$ cat config.mk
export PLATFORM = asap7
export DESIGN_NAME = param_byte_memory
export DESIGN_NICKNAME = d
export VERILOG_FILES = /design/src/rtl/param_byte_memory.sv
export SDC_FILE = /design/constraint.sdc
export NUM_CORES = 1
export LEC_CHECK = 0
export BUFFER_PORTS_ARGS = -buffer_cell BUFx2_ASAP7_75t_R
export CAP_MARGIN = 40
export CORE_UTILIZATION = 45
export CORNER = BC
export CTS_CLUSTER_DIAMETER = 25
export DETAILED_ROUTE_END_ITERATION = 6
export GPL_TIMING_DRIVEN = 0
export PLACE_DENSITY_LB_ADDON = 0.15
export SLEW_MARGIN = 20
export SYNTH_ARGS = -nofsm -noshare
export SYNTH_HDL_FRONTEND = slang
export SYNTH_SLANG_ARGS = --single-unit
$ cat constraint.sdc
# times in ps, capacitances in fF
create_clock -name clk -period 350 [get_ports clk]
set_input_delay 52.5 -clock clk [delete_from_list [all_inputs] [get_ports clk]]
set_output_delay 52.5 -clock clk [all_outputs]
set_load 2 [all_outputs]
$ cat src/rtl/param_byte_memory.sv
// param_byte_memory: DEPTH x DATA_W single-port store with registered read, hardware zero-fill and busy flag.
// Optional PARAM_BYTE_MEMORY_PARITY_EN adds a per-word even-parity bit and a par_err output.
module param_byte_memory #(
  parameter int DATA_W = 8,
  parameter int ADDR_W = 2,
  parameter int DEPTH  = 4
) (
  input  logic              clk,
  input  logic              rst,
  input  logic              en,
  input  logic              wr,
  input  logic [ADDR_W-1:0] adr,
  input  logic [DATA_W-1:0] data,
  input  logic              clr,
  output logic [DATA_W-1:0] out,
  output logic              out_valid,
`ifdef PARAM_BYTE_MEMORY_PARITY_EN
  output logic              par_err,
`endif
  output logic              busy
);
`ifdef PARAM_BYTE_MEMORY_PARITY_EN
  localparam int MW = DATA_W + 1;
`else
  localparam int MW = DATA_W;
`endif
  typedef enum logic {IDLE, CLEAR} state_t;
  state_t            state;
  logic [ADDR_W-1:0] cnt;
  logic [MW-1:0]     mem [DEPTH];
  logic [MW-1:0]     wdat;
  logic              ok;
  logic              last;
`ifdef PARAM_BYTE_MEMORY_PARITY_EN
  assign wdat = {^data, data};
`else
  assign wdat = data;
`endif
  assign ok   = 32'(adr) < DEPTH;
  assign last = cnt == ADDR_W'(DEPTH - 1);
  always_ff @(posedge clk) begin
    if (rst) begin
      state     <= CLEAR;
      cnt       <= '0;
      busy      <= 1'b1;
      out       <= '0;
      out_valid <= 1'b0;
`ifdef PARAM_BYTE_MEMORY_PARITY_EN
      par_err   <= 1'b0;
`endif
    end else if (state == CLEAR) begin
      mem[cnt]  <= '0;
      out_valid <= 1'b0;
      cnt       <= last ? '0 : cnt + 1'b1;
      if (last) begin
        state <= IDLE;
        busy  <= 1'b0;
      end
    end else if (clr) begin
      state     <= CLEAR;
      cnt       <= '0;
      busy      <= 1'b1;
      out_valid <= 1'b0;
    end else begin
      out_valid <= en && !wr;
      if (en && wr && ok) mem[adr] <= wdat;
      if (en && !wr) begin
        out <= ok ? mem[adr][DATA_W-1:0] : '0;
`ifdef PARAM_BYTE_MEMORY_PARITY_EN
        par_err <= ok ? ^mem[adr] : 1'b0;
`endif
      end
    end
  end
endmodule
==> results of run 1 <==
## through the flow
| stage | instances | setup WS [ps] | hold WS (ps) |
|---|---|---|---|
| global route | 322 | 157 | 25.0 |
| floorplan | 232 | 169 | 42.1 |
| finish | 322 | 166 | 27.0 |
| CTS | 322 | 167 | 26.7 |
| detailed placement | 315 | 140 | 43.2 |
| global placement | 315 | 141 | 43.0 |
## layer usage
layer  routed length [µm]  part of all wire, %
M2                    246                   44
M3                    253                   45
M4                     50                  8.9
M5                     13                  2.3
M6                      0                    0
M7                      0                    0
## power by group through the flow
stage               sequential (mW)  combinational, mW  clock (mW)
floorplan                     0.208             0.0290           0
global placement              0.209             0.0389           0
detailed placement            0.209             0.0389           0
CTS                           0.201             0.0390      0.0907
global route                  0.201             0.0408      0.0964
finish                        0.201             0.0388      0.0894
## registers in the layout (all words and copies together), names as in the netlist
register,flops
busy,1
cnt,2
mem,32
out,8
out_valid,1
state,1
## worst paths after layout
path	start	to	slack, ps	cells after the start
max	state	mem[2][7]	166	7
min	rst	state	27	2
max reg2reg	state	mem[2][7]	166	7
min reg2reg	mem[1][0]	mem[1][0]	45	2
## cell usage in the layout, fill, tap and decap left out, drive strengths merged
| master | n |
|---|---|
| NOR3 | 1 |
| AO21 | 12 |
| OA21 | 10 |
| DFFHQN | 45 |
| AO22 | 17 |
| OA211 | 33 |
| AND2 | 2 |
| OAI22 | 8 |
| AND3 | 1 |
| NOR2 | 2 |
| OR3 | 12 |
| OA33 | 1 |
| BUF | 42 |
| AND4 | 2 |
| NAND2 | 20 |
| INV | 50 |
| OR5 | 1 |
| OR2 | 2 |
| OR4 | 1 |
## logic make-up (layout without fill, tap and decap cells)
family                 after synthesis  in the layout  synth area share (%)
AO/OA/AOI/OAI                       81             81                  31.2
buffers and inverters               62             92                  11.6
flip-flops                          45             45                  43.2
AND/OR/NAND/NOR                     44             44                  14.0
## layout make-up
| type | instances | area (µm²) | area share, % |
|---|---|---|---|
| multi-input combinational | 125 | 13.7 | 40.0 |
| sequential | 45 | 13.1 | 38.2 |
| inverter | 50 | 2.19 | 6.36 |
| tap | 60 | 1.75 | 5.09 |
| timing repair buffer | 23 | 1.68 | 4.88 |
| buffer | 12 | 1.34 | 3.90 |
| clock buffer | 7 | 0.554 | 1.61 |
==> reports/results.tsv, run 1 <==
metric	value	unit
insertedDiodeCount	0	
ant_nets	0	
power.leakage	22.5	nW
grt_max_degree	13	
cts_root_buf	BUFx2	
syn_nets	247	
p_sw	84.0	µW
grt_pass1_wl	882	µm
die_w	10.2	µm
io_buffers	23	
worst_ep_arrival_time	216	ps
hold_path_class	input port to flop	
synth_cells	232	
synth_area_leaders	DFFHQNx1, OA211x2, AO22x1	
crit_chain	BUFx6f > NAND2x2 > OR5x1 > BUFx6f > BUFx12f > NOR2x2 > AO21x2	
power.total	329	µW
num-fill-cells	383	
cp_num_buf_inv	3	
top_usage_layer	M2	
intPower	245	µW
hpwl	409	µm
synthFlopType	DFFHQNx1	
ys_seq_elements	45	
grtUsagem4	2.24	%
seqPwrFrac	61.0	%
numClockSinks	45	
cp_common_cell	BUFx6f	
post-cts-setup-buffers	0	
place.gp.congestion	0.519	
slew_viol_final	0	
syn_area	30.4	µm²
insertion_delay	40	ps
status	finished, final reports clean	
fin_util	52.0	%
cts.path.max_buffers	2	
vias	2077	
skew	3.37	ps
syn_to_final_growth	13.1	%
cts_hold_repair.buffers	0	
ys_types	28	
finalSetupViolations	0	
cts_resized	0	
tightest_slew	54.0	ps
clock.fmax	5440	MHz
syn_area_per_cell	0.131	µm²
cts_buffers	5	
powerDensity	9570	mW/mm²
synthTopCellsByCount	INVx1, DFFHQNx1, OA211x2, NAND2x1, AO22x1	
coreArea	66.0	µm²
required	382	ps
synth.most_common_cell	INVx1	
dr.pass1.iters	3	
finalCritPeriodShare	52.6	%
nNetsFinal	277	
rsz0062_at_grt	false	
routed_via_density	6.45	
p_comb_share	11.8	%
wl_per_cell	1.75	µm
clk_pin_slew	27	ps
peakVddDrop	2.03	mV
setup_tns	0	ps
m3_usage	12.8	%
path_delay_family	simple AND/OR/NAND/NOR gates	
yosys_warnings	1	
cp-start-kind	flop	
critPathCaptureType	flop	
htree_levels	2	
cp_slowest_cell	DFFHQNx1	
async_reset_ff_share	0	%
cap_violations	0	
seq_area_frac_synth	43.2	%
drc	0	
max_stage_delay	42	ps
dieHeight	10.2	µm
synth_top_area_cell	DFFHQNx1	
cts_tree	built	
slew_headroom	83.1	%
p_clk_share	27.2	%
drt_iter0_drc	31	
p_sw_share	25.5	%
netlist.area_leader.share	43.2	%
overflow	0	
std_cell_rows	30	
dieArea	104	µm²
grt_util_m2	17.4	%
path_class	flop to flop	
dpl_cell_area	33.8	µm²
drive_above_1_share	37.0	%
drt_wl_total	563	µm
hold_violations	0	
final.min_clock_period	184	ps
grt_pass1_vias	1842	
stdcell_area	34.4	µm²
cp_max_fo	10	
grtUsageTotal	6.98	%
start_util	46.0	%
io_pins	25	
Note: power is estimated with default switching activity, not from simulation.
==> inputs of run 2 (changes only) <==
Clock period 350 ps to 160 ps, I/O delays scaled along.
==> reports/results.tsv, run 2 (synthesis results as in run 1) <==
metric	value	unit
insertion_delay	41	ps
status	finished with violations	
hold_violations	0	
drive_above_1_share	40.1	%
coreArea	66.0	µm²
vias	2121	
powerDensity	22500	mW/mm²
peakVddDrop	8.58	mV
cts_buffers	5	
std_cell_rows	30	
numClockSinks	45	
most-common-layout-cells	INVx1, DFFHQNx1, BUFx2	
fin_cells	334	
hold_path_class	input port to flop	
worst_ep_arrival_time	207	ps
grt_max_degree	14	
grtUsageTotal	7.38	%
drc	0	
cts_root_buf	BUFx2	
wl_per_cell	1.72	µm
reg_top3	mem: 32 flops, out: 8 flops, cnt: 2 flops	
dieArea	104	µm²
power.leakage	23.6	nW
grt_pass1_vias	2038	
grt_pass1_wl	951	µm
dr.pass1.iters	6	
dp.cells	315	
finalSetupViolations	24	
ant_nets	0	
setup_tns	-96.0	ps
cts.path.max_buffers	2	
htree_levels	2	
skew	4.01	ps
tightest_slew	51.7	ps
start_util	46.0	%
hpwl	413	µm
io_pins	25	
layout_commonest_cell	INVx1	
cp_max_fo	7	
multiInputGateArea	13.7	µm²
drt_wl_total	574	µm
place.gp.congestion	0.546	
slew_viol_final	0	
nNetsFinal	288	
syn_to_final_growth	17.2	%
path_class	flop to flop	
finalCritPeriodShare	104	%
slew_headroom	83.8	%
top_register	mem	
insertedDiodeCount	0	
cap_violations	0	
drt_iter0_drc	45	
overflow	0	
violations	negative setup slack	
rsz0062_at_grt	true	
critPathCaptureType	flop	
clk_pin_slew	31	ps
clock.fmax	6010	MHz
final.setup.worst_slack	-6.32	ps
required	201	ps
num-fill-cells	390	
io_buffers	23	
largest_reg_flops	32	
dieHeight	10.2	µm
routed_via_density	6.35	
cp-start-kind	flop	
final.min_clock_period	166	ps
layout.area.seq	13.1	µm²
die_w	10.2	µm
cts_tree	built	
power.total	800	µW
run 2: changes by cell type in the layout (fill, tap and decap cells not counted), sizes merged:
cell / delta
BUF: +12
run 2: report_power, final:
group | total [mW] | internal, mW | switching (mW)
Clock | 0.270 | 0.135 | 0.135
Combinational | 0.0910 | 0.0423 | 0.0486
Sequential | 0.439 | 0.433 | 0.00643
Total | 0.800 | 0.610 | 0.190
run 2: final timing paths:
path                            slack, ps       from        end  cells after the start
worst max register to register         -6      state  mem[2][0]                      7
worst min-delay path                    8    data[5]  mem[2][5]                      3
worst min register to register         45  mem[1][4]  mem[1][4]                      2
worst max-delay path                   -6      state  mem[2][0]                      7
run 2: routing by layer:
metal,wire [µm],track usage [%],vias up,share of wire [%]
M2,250,17.5,1132,44
M7,0,0,-,0
M1,-,-,880,-
M6,0,0,0,0
M5,15,2.13,0,2.6
M3,258,14.0,91,45
M4,49,2.36,18,8.5
run 2: cell type report:
class,count,area share (%)
clock buffer,8,2.54
buffer,11,3.40
inverter,50,6.14
timing repair buffer,35,7.53
tap,60,4.91
sequential,45,36.9
multi-input combinational,125,38.6
run 2: timing repair:
action | CTS | global route
endpoints found under the setup margin | 24 | 29
hold buffers | 9 | 0
pin swaps | 12 | 3
setup buffers | 2 | 0
gates cloned | 1 | 0
endpoints found under the hold margin | 33 | 0
gates resized for setup | 3 | 2
run 2: critical path: stages (launching register included):
cell and delay, ps:
DFFHQNx1 42, BUFx6f 15, NAND2x2 7, OR5x1 31, BUFx6f 18, BUFx6f 14, OA211x2 22, AO21x1 16
run 2: stage by stage:
step | instance area (µm²) | hold WS, ps | setup slack [ps] | utilization [%]
after global routing | 35.6 | 5.45 | -10.2 | 53.9
after floorplan | 30.4 | 26.0 | -6.90 | -
final | 35.6 | 7.81 | -6.32 | 53.9
after global placement | 33.8 | 42.6 | -20.9 | 51.2
after detailed placement | 33.8 | 42.9 | -21.1 | 51.2
after CTS | 35.6 | 7.47 | -11.8 | 53.9
==> inputs of run 3 (changes only) <==
Settings changed: HOLD_SLACK_MARGIN from default to 8.0.
Clock period 160 ps to 148 ps, I/O delays scaled along.
==> reports/results.tsv, run 3 (synthesis results as in run 1) <==
metric	value	unit
cap_violations	0	
top_register	mem	
hpwl	411	µm
cp_max_fo	8	
violations	negative setup slack	
power.leakage	24.0	nW
grtUsageTotal	7.22	%
finalCritPeriodShare	113	%
drc	0	
htree_levels	2	
die_w	10.2	µm
slew_headroom	83.0	%
overflow	0	
std_cell_rows	30	
required	181	ps
cts_tree	built	
worst_ep_arrival_time	200	ps
tightest_slew	54.4	ps
final.min_clock_period	167	ps
fin_util	54.7	%
status	finished with violations	
numClockSinks	45	
start_util	46.0	%
vias	2138	
p_comb_share	12.9	%
dieHeight	10.2	µm
seqPwrFrac	58.7	%
drive_above_1_share	45.0	%
p_clk_share	28.4	%
skew	4.04	ps
path_class	flop to flop	
m2Wirelength	246	µm
grt_pass1_wl	927	µm
io_pins	25	
final.setup.worst_slack	-18.7	ps
powerDensity	22400	mW/mm²
drt_iter0_drc	37	
dieArea	104	µm²
cts_buffers	5	
dp.cells	315	
place.gp.congestion	0.536	
ant_nets	0	
routed_via_density	6.25	
dr_wl_m3	265	µm
finalSetupViolations	40	
most-common-layout-cells	INVx1, BUFx2, DFFHQNx1	
place_ws	-32.1	ps
hold_path_class	input port to flop	
largest_reg_flops	32	
insertion_delay	40	ps
slew_viol_final	0	
num-fill-cells	380	
wl_per_cell	1.68	µm
clk_pin_slew	26	ps
fin_cells	342	
nNetsFinal	298	
hold_violations	0	
io_buffers	23	
drt_wl_total	574	µm
syn_to_final_growth	19.0	%
setup_tns	-442	ps
dr_wl_m4	47	µm
insertedDiodeCount	0	
coreArea	66.0	µm²
grt_pass1_vias	1981	
cp-start-kind	flop	
grt_max_degree	13	
intPower	609	µW
p_sw	199	µW
power.total	808	µW
reg_top3	mem: 32 flops, out: 8 flops, cnt: 2 flops	
rsz0062_at_grt	true	
dr.pass1.iters	4	
clock.fmax	6000	MHz
critPathCaptureType	flop	
p_sw_share	24.6	%
cts.path.max_buffers	2	
cts_root_buf	BUFx2	
peakVddDrop	6.76	mV
run 3: layout make-up:
cell class,count,area (µm²),area share (%)
Tap cell,60,1.75,4.84
Multi-Input combinational cell,125,13.9,38.5
Buffer,10,1.12,3.11
Timing Repair Buffer,46,3.44,9.52
Sequential cell,45,13.1,36.3
Clock buffer,6,0.598,1.65
Inverter,50,2.19,6.05
run 3: path summary, 6_finish.rpt:
| kind | from | endpoint | slack [ps] | cells past startpoint |
|---|---|---|---|---|
| min reg2reg | mem[1][4] | mem[1][4] | 45 | 2 |
| min | rst | state | 9 | 3 |
| max reg2reg | state | mem[2][7] | -19 | 7 |
| max | state | mem[2][7] | -19 | 7 |
run 3: layer usage:
metal	GRT usage [%]	vias up	share of wire [%]
M1	-	898	-
M3	14.0	93	46
M6	0	0	0
M4	2.28	22	8.2
M7	0	-	0
M5	1.92	0	2.4
M2	16.9	1125	43
run 3: critical path, cell delays in order, from the launching register on:
cell and delay, ps:
DFFHQNx1 42, BUFx6f 15, NAND2x2 7, OR5x1 30, BUFx6f 18, BUFx12f 14
NOR2x2 13, AO21x2 19
run 3: power groups by stage:
stage	Sequential (mW)	Combinational, mW	Clock, mW
after global routing	0.475	0.109	0.245
final	0.475	0.104	0.230
after floorplan	0.492	0.0686	0
after CTS	0.475	0.0999	0.232
after global placement	0.493	0.0918	0
after detailed placement	0.493	0.0918	0
run 3: repair_timing:
item | CTS | global route
cloned | 1 | 0
endpoints found under the setup margin | 40 | 40
hold buffers | 14 | 5
setup buffers | 2 | 1
hold endpoints to repair | 33 | 6
gates resized for setup | 3 | 8
pin swaps | 8 | 10
run 3: stage by stage:
stage	hold slack, ps	cell area (µm²)
floorplan	24.2	30.4
global placement	40.8	33.8
detailed placement	40.9	33.8
CTS	8.19	35.6
global route	8.08	36.1
finish	8.93	36.1
